<file path="src/rtl/pulse_gen_multi.sv">
// pulse_gen_multi: prescaled, mode-selectable pulse generator with burst/continuous runs.
//
// A prescaler divides clk down to a base tick. The latched 2-bit mode picks one of four
// periods (in ticks). Each period starts with a PW-tick high pulse. A run is launched on a
// rising edge of start and aborted whenever start is low. A non-zero burst stops the run
// after that many periods and raises a sticky done flag.
//
// Ports:
//   clk          system clock
//   rst          synchronous, active-high reset
//   start        level enable; rising edge launches a run, low aborts it
//   mode         period select, latched at launch
//   burst        pulse count, latched at launch; 0 = continuous
//   pulse        registered pulse output
//   busy         high while running
//   done         sticky burst-complete flag
//   pulses_sent  completed periods in the current/last run
module pulse_gen_multi #(
    parameter int unsigned TICK_DIV = 100000,
    parameter int unsigned DIV_W    = 22,
    parameter int unsigned P0       = 1000,
    parameter int unsigned P1       = 500,
    parameter int unsigned P2       = 250,
    parameter int unsigned P3       = 100,
    parameter int unsigned PW       = 1,
    parameter int unsigned PER_W    = 16,
    parameter int unsigned CNT_W    = 8
) (
    input  logic             clk,
    input  logic             rst,
    input  logic             start,
    input  logic [1:0]       mode,
    input  logic [CNT_W-1:0] burst,
    output logic             pulse,
    output logic             busy,
    output logic             done,
    output logic [CNT_W-1:0] pulses_sent
);

    typedef enum logic [1:0] {StIdle, StRun, StDone} state_e;

    state_e           state;
    logic             start_d;
    logic [1:0]       mode_l;
    logic [CNT_W-1:0] burst_l;
    logic [DIV_W-1:0] presc;
    logic [PER_W-1:0] tcnt;

    logic             start_edge;
    logic             tick;
    logic             wrap;
    logic [PER_W-1:0] period_last;
    logic [PER_W-1:0] tcnt_next;
    logic [CNT_W-1:0] sent_next;
    logic             burst_end;

    assign start_edge = start & ~start_d;
    assign tick       = (presc == DIV_W'(TICK_DIV - 1));

    always_comb begin
        period_last = PER_W'(P0 - 1);
        unique case (mode_l)
            2'b00:   period_last = PER_W'(P0 - 1);
            2'b01:   period_last = PER_W'(P1 - 1);
            2'b10:   period_last = PER_W'(P2 - 1);
            2'b11:   period_last = PER_W'(P3 - 1);
            default: period_last = PER_W'(P0 - 1);
        endcase
    end

    // wrap marks the last clock of a period
    assign wrap      = tick && (tcnt == period_last);
    assign tcnt_next = wrap ? '0 : (tick ? tcnt + PER_W'(1) : tcnt);
    assign sent_next = pulses_sent + CNT_W'(1);
    assign burst_end = wrap && (burst_l != '0) && (sent_next == burst_l);

    always_ff @(posedge clk) begin
        if (rst) begin
            state       <= StIdle;
            start_d     <= 1'b0;
            mode_l      <= 2'b00;
            burst_l     <= '0;
            presc       <= '0;
            tcnt        <= '0;
            pulse       <= 1'b0;
            busy        <= 1'b0;
            done        <= 1'b0;
            pulses_sent <= '0;
        end else begin
            start_d <= start;
            case (state)
                StIdle, StDone: begin
                    if (start_edge) begin
                        state       <= StRun;
                        mode_l      <= mode;
                        burst_l     <= burst;
                        presc       <= '0;
                        tcnt        <= '0;
                        pulses_sent <= '0;
                        done        <= 1'b0;
                        busy        <= 1'b1;
                        // tick counter restarts at 0, which is inside the high window
                        pulse       <= 1'b1;
                    end
                end
                StRun: begin
                    if (!start) begin
                        // abort wins over a coincident wrap; pulses_sent keeps its value
                        state <= StIdle;
                        pulse <= 1'b0;
                        busy  <= 1'b0;
                    end else if (burst_end) begin
                        state       <= StDone;
                        pulse       <= 1'b0;
                        busy        <= 1'b0;
                        done        <= 1'b1;
                        pulses_sent <= sent_next;
                    end else begin
                        presc <= tick ? '0 : presc + DIV_W'(1);
                        tcnt  <= tcnt_next;
                        pulse <= (tcnt_next < PER_W'(PW));
                        if (wrap) begin
                            pulses_sent <= sent_next;
                        end
                    end
                end
                default: state <= StIdle;
            endcase
        end
    end

endmodule
</file>
<file path="config.mk">
export PLATFORM = ihp-sg13g2
export DESIGN_NAME = pulse_gen_multi
export DESIGN_NICKNAME = d
export VERILOG_FILES = /design/src/rtl/pulse_gen_multi.sv
export SDC_FILE = /design/constraint.sdc
export NUM_CORES = 1
export LEC_CHECK = 0
export BUFFER_PORTS_ARGS = -buffer_cell sg13g2_buf_2
export CAP_MARGIN = 20
export CORE_ASPECT_RATIO = 0.7
export CORE_MARGIN = 20
export CORE_UTILIZATION = 59
export DETAILED_ROUTE_END_ITERATION = 12
export GPL_TIMING_DRIVEN = 0
export PLACE_DENSITY = 0.79
export SLEW_MARGIN = 20
export SYNTH_ARGS = -nofsm -noshare
export SYNTH_HDL_FRONTEND = slang
export SYNTH_SLANG_ARGS = --single-unit
</file>
<file path="constraint.sdc">
create_clock -name clk -period 2.6 [get_ports clk]
set_clock_uncertainty 0.1 [all_clocks]
set_input_delay 0.52 -clock clk [delete_from_list [all_inputs] [get_ports clk]]
set_output_delay 0.52 -clock clk [all_outputs]
set_load 0.005 [all_outputs]
</file>
==> results of run 1 <==
worst min-delay path by stage:
stage / from / end / slack (ns) / depth (start not counted)
finish: done$_SDFFE_PP0P_ / done$_SDFFE_PP0P_ / 0.19 / 2
floorplan: burst_l[5]$_SDFFE_PP0P_ / burst_l[5]$_SDFFE_PP0P_ / 0.18 / 2
global placement: done$_SDFFE_PP0P_ / done$_SDFFE_PP0P_ / 0.18 / 2
CTS: done$_SDFFE_PP0P_ / done$_SDFFE_PP0P_ / 0.19 / 2
detailed placement: done$_SDFFE_PP0P_ / done$_SDFFE_PP0P_ / 0.18 / 2
global route: done$_SDFFE_PP0P_ / done$_SDFFE_PP0P_ / 0.21 / 2
metrics by stage:
step / util / hold slack (ns) / instances / setup slack [ns]
after detailed placement: 0.677 / 0.181 / 607 / 0.121
after CTS: 0.710 / 0.190 / 626 / 0.0921
final: 0.714 / 0.190 / 632 / 0.181
after floorplan: - / 0.178 / 565 / 0.886
after global placement: 0.665 / 0.178 / 586 / 0.465
after global routing: 0.714 / 0.212 / 632 / 0.0238
registers in the layout, summed over array words and instances, names as in the netlist, 2 cells and up:
register,flops
presc,22
tcnt,16
burst_l,8
pulses_sent,8
mode_l,2
state,2
what timing repair did:
item                                    4_1_cts  5_1_grt
endpoints found under the hold margin         0        0
endpoints found under the setup margin        0       12
setup buffers                                 0        6
cell usage after synthesis (13+ instances only):
cell type   n  share of area
a221oi_1   22          0.043
o21ai_1    19          0.023
nand4_1    22          0.032
nor2_1     33          0.032
inv_1      35          0.026
nand2_1    51          0.050
a21o_1     21          0.036
dfrbpq_1   62           0.41
nand3_1    18          0.022
a21oi_1    40          0.049
and2_1     13          0.016
buf_1      29          0.028
nor3_1     29          0.035
mux2_1     13          0.032
nor4_1     14          0.020
where the power goes:
part	switching [W]	total [W]	internal (W)
clock network	0.000274	0.000739	0.000465
registers	0.00000731	0.00131	0.00131
logic	0.0000886	0.000129	0.0000407
per-layer routing:
layer	vias up	global-route usage	wire length, um
Metal1	2037	-	-
Metal2	1847	0.231	7550
Metal3	167	0.158	7430
Metal4	4	0.00239	833
Metal5	-	0	15
worst min-delay path, stage by stage (launching register included):
cell      delay (ns)
dfrbpq_1        0.17
inv_1           0.03
a21oi_1         0.05
final cells by class:
| cell class | instances | area share |
|---|---|---|
| clock buffers | 17 | 0.0452 |
| inverters | 35 | 0.0220 |
| plain buffers | 40 | 0.0460 |
| clock inverters | 2 | 0.00126 |
| repair buffers | 48 | 0.0446 |
| tie cells | 62 | 0.0519 |
| multi-input cells | 366 | 0.439 |
| flip-flops and latches | 62 | 0.350 |
cell families after synthesis:
group / share of synthesized area
XOR/XNOR: 0.0234
buffers and inverters: 0.0792
multiplexers: 0.0317
other: 0.000975
AO/OA/AOI/OAI: 0.156
AND/OR/NAND/NOR: 0.300
flip-flops: 0.408
==> run_results.csv, run 1 <==
group,metric,value,unit
layout,area_growth,16.6,%
setup_path,path_cells,"buf_8 > buf_1 > nand3_1 > nor4_2 > buf_1 > o21ai_1 > a21oi_1 > nand4_1 > buf_4 > buf_1 > a21oi_2 > buf_8 > buf_1 > a21o_1",
detailed_routing,viasPerCell,6.42,
sta,slew_viol_final,0,
die,tap_cells,0,
global_routing,antenna_found_initial,0,
clocking,cts_tree,"done",
run,cap_violations,0,
clocking,cts_max_level,4,
power_and_ir_drop,power,0.00218,W
clocking,numCtsBuffers,17,
layout,multiInputGateArea,3810,um^2
sta,rsz0062_at_grt,"false",
detailed_routing,vias,4055,
detailed_routing,route.detailed.drc,0,
logic_synthesis,yosys_warnings,1,
logic_synthesis,ys_seq_elements,62,
detailed_routing,drt_iter0_markers,385,
setup_path,critPathMaxFanout,8,
setup_path,crit-reg2reg-launch,"pulses_sent[0]$_SDFFE_PP0P_",
global_routing,first_global_vias,3900,
setup_path,max_stage_delay,0.24,ns
setup_path,path_delay_family,"buffers and inverters",
global_routing,grt_pass1_wl,25300,um
logic_synthesis,synthCells,504,
sta,finalHoldViolCount,0,
power_and_ir_drop,power.density,252,nW/um^2
die,coreArea,12100,um^2
sta,fin_setup_tns,0,ns
detailed_routing,wl,15800,um
setup_path,path_depth,14,
global_routing,grt_max_degree,17,
setup_path,worstSetupEndpoint,"tcnt[13]$_SDFFE_PP0P_",
logic_synthesis,ys_seq_area_frac,0.408,
setup_path,cp.arrival,2.53,ns
layout,final_nets,645,
sta,clock.fmax,413,MHz
power_and_ir_drop,irDropWorstVdd,3.50,mV
clocking,clk_transition_reported_paths,0.03,ns
die,design.die.area,23300,um^2
placement,io_buffers,21,
sta,finalCritPeriodShare,0.930,
clocking,ctsLongestPathBuffers,2,
placement,dp_hpwl,12400,um
die,ioPinCount,24,
logic_synthesis,synthesis.area,7440,um^2
clocking,hold_buffers,0,
hold_path,hold_class,"reg2reg",
global_routing,grtUsageTotal,0.0952,
detailed_routing,final_antenna_net_count,0,
placement,globalplace.congestion,0.465,
logic_synthesis,avgSynthCellArea,14.8,um^2
status,run_status,"finished with violations",
power_and_ir_drop,power.leakage,257,nW
setup_path,cp_common_cell,"buf_1",
setup_path,start_kind,"flop",
clocking,cts_sinks,62,
sta,setup-violations-final,0,
layout,num_antenna_cells,0,
sta,tightest_slew,0.371,ns
clocking,clock_latency,0.33,ns
setup_path,path_class,"reg2reg",
detailed_routing,drt_first_pass_iters,5,
die,start_util,0.612,
setup_path,rrSetupSlack,0.18,ns
die,die_h,134,um
placement,dpl_cell_area,8230,um^2
setup_path,crit_path_end_kind,"flop",
layout,final_cell_mix,"dfrbpq_1 (62), tiehi (62), buf_1 (56), nand2_1 (51), a21oi_1 (40)",
layout,n_fill_cell,601,
detailed_routing,wire_per_inst,25.0,um
status,violations,"fanout limit",
die,die_x,174,um
layout,final-seq-area,3040,um^2
layout,drive_gt1_frac,0.0934,
setup_path,crit_required,2.71,ns
sta,finalCriticalPeriod,2.42,ns
setup_path,reg2regPathDepth,14,
setup_path,reg2reg_to,"tcnt[13]$_SDFFE_PP0P_",
setup_path,critPathLaunch,"pulses_sent[0]$_SDFFE_PP0P_",
clocking,post_cts_resized,0,
global_routing,gr-total-overflow,0,
logic_synthesis,synth_ff_type,"dfrbpq_1",
sta,drv_fanout,1,
logic_synthesis,synthDistinctLibCells,35,
layout,final_cell_area,8670,um^2
setup_path,path_buf_inv,7,
clocking,cts_root_buf,"buf_4",
sta,relSlewSlack,0.852,
setup_path,cp_slowest_cell,"nor4_2",
die,rows,24,
(Power assumes the default switching activity.)
==> run 2: changes to the inputs <==
--- a/config.mk
+++ b/config.mk
@@ -7,12 +7,14 @@
 export LEC_CHECK = 0
 export BUFFER_PORTS_ARGS = -buffer_cell sg13g2_buf_2
 export CAP_MARGIN = 20
+export CELL_PAD_IN_SITES_DETAIL_PLACEMENT = 0
+export CELL_PAD_IN_SITES_GLOBAL_PLACEMENT = 1
 export CORE_ASPECT_RATIO = 0.7
 export CORE_MARGIN = 20
-export CORE_UTILIZATION = 59
+export CORE_UTILIZATION = 53
 export DETAILED_ROUTE_END_ITERATION = 12
 export GPL_TIMING_DRIVEN = 0
-export PLACE_DENSITY = 0.79
+export PLACE_DENSITY_LB_ADDON = 0.1
 export SLEW_MARGIN = 20
 export SYNTH_ARGS = -nofsm -noshare
 export SYNTH_HDL_FRONTEND = slang
==> run 2 against run 1 <==
  * The flow still finishes with violations (fanout limit)
  * Via count down 3.1%
  * Sequential power hardly changed
  * First-iteration DRC count fell by 17%
  * Combinational power barely moved
  * Die area up 8.3%
  * Highest routed layer is now Metal4
==> run_results.csv, run 2 (synthesis results as in run 1) <==
group,metric,value,unit
status,run_status,"finished with violations",
status,violations,"fanout limit",
sta,fin_setup_tns,0,ns
global_routing,grt_max_degree,17,
placement,dp_hpwl,12300,um
detailed_routing,vias,3928,
power_and_ir_drop,power,0.00272,W
die,rows,25,
detailed_routing,viasPerCell,6.25,
placement,globalplace.congestion,0.465,
global_routing,first_global_vias,3869,
die,die_h,139,um
sta,setup-violations-final,0,
die,tap_cells,0,
placement,place_ws,0.169,ns
sta,finalWorstSetupSlack,0.193,ns
detailed_routing,drt_iter0_markers,318,
detailed_routing,route.detailed.drc,0,
layout,n_fill_cell,650,
run,cap_violations,0,
clocking,cts_max_level,4,
layout,num_antenna_cells,0,
setup_path,cp_slowest_cell,"nor4_2",
sta,relSlewSlack,0.845,
placement,dp.cells,607,
clocking,numCtsBuffers,17,
layout,stdcell_count,628,
clocking,clk_transition_reported_paths,0.03,ns
layout,largest-register,"presc",
detailed_routing,wire_per_inst,25.5,um
detailed_routing,drt_first_pass_iters,5,
setup_path,crit_required,2.67,ns
clocking,cts_tree,"done",
layout,reg.largest.list,"presc x22, tcnt x16",
global_routing,antenna_found_initial,0,
setup_path,crit_path_end_kind,"flop",
placement,io_buffers,21,
detailed_routing,final_antenna_net_count,0,
hold_path,hold_class,"reg2reg",
sta,clock.fmax,415,MHz
clocking,cts_root_buf,"buf_8",
sta,rsz0062_at_grt,"false",
setup_path,path_class,"reg2reg",
power_and_ir_drop,power.density,302,nW/um^2
die,design.die.area,25300,um^2
die,die_x,182,um
sta,slew_viol_final,0,
sta,finalHoldViolCount,0,
clocking,cts_sinks,62,
sta,whs,0.214,ns
global_routing,grt_pass1_wl,25200,um
layout,final_nets,641,
sta,finalCriticalPeriod,2.41,ns
sta,tightest_slew,0.390,ns
layout,final_cell_mix,"dfrbpq_1 (62), tiehi (62), buf_1 (52), nand2_1 (51), a21oi_1 (40)",
power_and_ir_drop,power.leakage,324,nW
setup_path,cp_common_cell,"buf_1",
clocking,clock_latency,0.29,ns
layout,drive_gt1_frac,0.0939,
power_and_ir_drop,irDropWorstVdd,4.25,mV
detailed_routing,wl,16000,um
die,start_util,0.558,
setup_path,path_cells,"buf_8 > buf_1 > nand3_1 > nor4_2 > o21ai_1 > a221oi_1 > nand4_1 > buf_4 > buf_1 > a21oi_2 > buf_8 > buf_1 > a21o_1",
setup_path,critPathMaxFanout,8,
die,ioPinCount,24,
global_routing,gr-total-overflow,0,
clocking,ctsLongestPathBuffers,2,
setup_path,start_kind,"flop",
global_routing,grtUsageTotal,0.0866,
die,coreArea,13300,um^2
setup_path,cp.arrival,2.48,ns
sta,finalCritPeriodShare,0.926,
sta,drv_fanout,1,
layout,area_growth,21.0,%
setup_path,max_stage_delay,0.24,ns
layout,largest_reg_flops,22,
-- run 2: final cells by class --
type	instances	area, um^2	area share
plain buffers	40	399	0.0443
clock buffers	17	749	0.0832
clock inverters	2	10.9	0.00121
inverters	35	191	0.0212
multi-input cells	366	3810	0.423
flip-flops and latches	62	3040	0.337
tie cells	62	450	0.0500
repair buffers	44	357	0.0397
-- run 2: what timing repair did --
action,4_1_cts,5_1_grt
gates resized for setup,0,0
hold buffers,0,0
setup endpoints to repair,0,8
setup buffers,0,2
-- run 2: worst max-delay path: cells and delay by family (launching register included) --
family / cells / cell delay (ns)
AO/OA/AOI/OAI: 4 / 0.66
buffers and inverters: 6 / 0.82
flip-flops: 1 / 0.19
AND/OR/NAND/NOR: 3 / 0.52
-- run 2: metrics by stage --
stage / cell area [um^2] / utilization
after detailed placement: 8230 / 0.617
after CTS: 8990 / 0.674
after global placement: 8070 / 0.605
after global routing: 9000 / 0.675
after floorplan: 7880 / -
final: 9000 / 0.675
-- run 2: metal layers --
layer   global-route usage  vias up  share of wire  wire length [um]
Metal5                   0        -              0                 0
Metal4                   0        0          0.044               711
Metal3               0.154      120           0.49              7850
Metal1                   -     2027              -                 -
Metal2               0.198     1781           0.46              7440
-- run 2: worst paths after layout --
kind / startpoint / to / slack (ns) / cells past startpoint
setup / recovery: pulses_sent[0]$_SDFFE_PP0P_ / tcnt[13]$_SDFFE_PP0P_ / 0.19 / 13
hold / removal: burst_l[5]$_SDFFE_PP0P_ / burst_l[5]$_SDFFE_PP0P_ / 0.21 / 2
setup reg to reg: pulses_sent[0]$_SDFFE_PP0P_ / tcnt[13]$_SDFFE_PP0P_ / 0.19 / 13
hold reg to reg: burst_l[5]$_SDFFE_PP0P_ / burst_l[5]$_SDFFE_PP0P_ / 0.21 / 2
-- run 2: power breakdown --
part	internal [W]	switching, W	total [W]
registers	0.00131	0.00000778	0.00132
clock network	0.000921	0.000357	0.00128
logic	0.0000397	0.0000881	0.000128
total	0.00227	0.000453	0.00272
==> run 3: changes to the inputs <==
--- a/config.mk
+++ b/config.mk
@@ -9,7 +9,6 @@
 export CAP_MARGIN = 20
 export CELL_PAD_IN_SITES_DETAIL_PLACEMENT = 0
 export CELL_PAD_IN_SITES_GLOBAL_PLACEMENT = 1
-export CORE_ASPECT_RATIO = 0.7
 export CORE_MARGIN = 20
 export CORE_UTILIZATION = 53
 export DETAILED_ROUTE_END_ITERATION = 12
==> run 3 against run 2 <==
  * The flow still finishes with violations (fanout limit)
  * Setup slack lost 0.064 ns
  * Register-to-register slack worse by 0.06 ns
  * Sequential power about the same
  * First-iteration DRC count down 35%
  * Hold slack got worse by 0.018 ns
  * Sequential share of layout area is 1.2 points higher
  * Combinational power hardly changed
  * Sequential cell count unchanged
  * Wire length is 2.7% lower
  * Maximum frequency fell by 2.6%
  * Critical endpoint is now tcnt[12]$_SDFFE_PP0P_
  * Largest power group unchanged
  * Highest routed layer is now Metal5
==> run_results.csv, run 3 (synthesis results as in run 1) <==
group,metric,value,unit
status,run_status,"finished with violations",
status,violations,"fanout limit",
setup_path,crit_required,2.72,ns
detailed_routing,drt_first_pass_iters,5,
setup_path,path_delay_family,"buffers and inverters",
setup_path,cp.arrival,2.59,ns
clocking,cts_max_level,4,
layout,drive_gt1_frac,0.0932,
sta,tightest_slew,0.341,ns
global_routing,antenna_found_initial,0,
clocking,post_cts_resized,0,
die,coreArea,13400,um^2
detailed_routing,final_antenna_net_count,0,
die,ioPinCount,24,
detailed_routing,wire_per_inst,24.6,um
layout,final_cell_mix,"dfrbpq_1 (62), tiehi (62), buf_1 (57), nand2_1 (51), a21oi_1 (40)",
detailed_routing,wl,15600,um
clocking,clk_transition_reported_paths,0.03,ns
power_and_ir_drop,power.leakage,327,nW
detailed_routing,wl_metal4,701,um
sta,rsz0062_at_grt,"false",
layout,final_nets,646,
clocking,cts_root_buf,"buf_4",
detailed_routing,route.detailed.drc,0,
setup_path,max_stage_delay,0.27,ns
sta,drv_fanout,1,
hold_path,hold_class,"reg2reg",
detailed_routing,route.layer.metal2.wl,8020,um
die,design.die.area,25100,um^2
global_routing,grt_pass1_wl,24800,um
power_and_ir_drop,irDropWorstVdd,6.01,mV
sta,fin_setup_tns,0,ns
die,tap_cells,0,
placement,io_buffers,21,
detailed_routing,wl_metal3,6820,um
layout,n_fill_cell,723,
die,die_x,158,um
die,die_h,158,um
sta,clock.fmax,405,MHz
power_and_ir_drop,power,0.00219,W
clocking,clock_latency,0.33,ns
placement,dpl_cell_area,8230,um^2
setup_path,path_cells,"buf_8 > buf_1 > nand3_1 > nor4_2 > buf_1 > o21ai_1 > a21oi_1 > nand4_1 > buf_4 > buf_1 > a21oi_2 > buf_8 > buf_1 > a21o_1",
sta,finalWorstSetupSlack,0.129,ns
clocking,ctsLongestPathBuffers,2,
setup_path,cp_common_cell,"buf_1",
global_routing,grtUsageTotal,0.0850,
sta,slew_viol_final,0,
setup_path,path_buf_inv,7,
detailed_routing,drt_iter0_markers,206,
layout,reg.largest.list,"presc x22, tcnt x16",
global_routing,first_global_vias,3913,
clocking,numCtsBuffers,17,
placement,place_ws,0.116,ns
setup_path,cp_slowest_cell,"nor4_2",
layout,utilization,0.648,
layout,area_growth,16.7,%
detailed_routing,vias,3899,
run,cap_violations,0,
sta,setup-violations-final,0,
layout,final_cell_area,8680,um^2
setup_path,path_class,"reg2reg",
global_routing,gr-total-overflow,0,
setup_path,critPathMaxFanout,8,
clocking,hold_buffers,0,
clocking,cts_sinks,62,
setup_path,start_kind,"flop",
detailed_routing,viasPerCell,6.16,
sta,relSlewSlack,0.864,
global_routing,grt_max_degree,17,
sta,finalCritPeriodShare,0.950,
sta,finalHoldViolCount,0,
die,rows,30,
sta,finalCriticalPeriod,2.47,ns
die,start_util,0.556,
placement,dp_hpwl,12100,um
layout,largest-register,"presc",
placement,globalplace.congestion,0.476,
layout,num_antenna_cells,0,
layout,largest_reg_flops,22,
clocking,cts_tree,"done",
setup_path,crit_path_end_kind,"flop",
power_and_ir_drop,power.density,252,nW/um^2
## run 3: stage by stage
stage	instances	hold WS (ns)
2_1_floorplan	565	0.178
3_3_place_gp	586	0.181
3_5_place_dp	607	0.190
4_1_cts	626	0.200
5_1_grt	633	0.228
6_report	633	0.196
## run 3: report_power, final
group          switching, W  internal, W  total (W)
clock network      0.000281     0.000465   0.000746
registers        0.00000818      0.00131    0.00132
logic             0.0000858    0.0000410   0.000127
## run 3: layer usage
metal	global-route usage	up-vias	part of all wire
Metal1	-	2028	-
Metal2	0.214	1735	0.52
Metal3	0.134	134	0.44
Metal4	0.00197	2	0.045
Metal5	0	-	0.0013
## run 3: worst paths after layout
path / slack, ns / from / depth (start not counted) / endpoint
worst max register to register: 0.13 / pulses_sent[0]$_SDFFE_PP0P_ / 14 / tcnt[12]$_SDFFE_PP0P_
worst max-delay path: 0.13 / pulses_sent[0]$_SDFFE_PP0P_ / 14 / tcnt[12]$_SDFFE_PP0P_
worst min-delay path: 0.20 / done$_SDFFE_PP0P_ / 2 / done$_SDFFE_PP0P_
worst min register to register: 0.20 / done$_SDFFE_PP0P_ / 2 / done$_SDFFE_PP0P_
## run 3: area by class of cell
cell class	instances	area [um^2]	area share
Clock inverter	2	10.9	0.00125
Multi-Input combinational cell	366	3810	0.439
Buffer	40	399	0.0460
Inverter	35	191	0.0219
Sequential cell	62	3040	0.350
Clock buffer	17	392	0.0452
Tie cell	62	450	0.0518
Timing Repair Buffer	49	394	0.0454
## run 3: tightest hold or removal path: stages (launching register included)
cell and delay [ns]:
dfrbpq_1 0.17, inv_1 0.03, a21oi_1 0.05
## run 3: repair_timing
action / in CTS / in global routing
setup buffers: 0 / 7
hold endpoints to repair: 0 / 0
setup endpoints to repair: 0 / 8
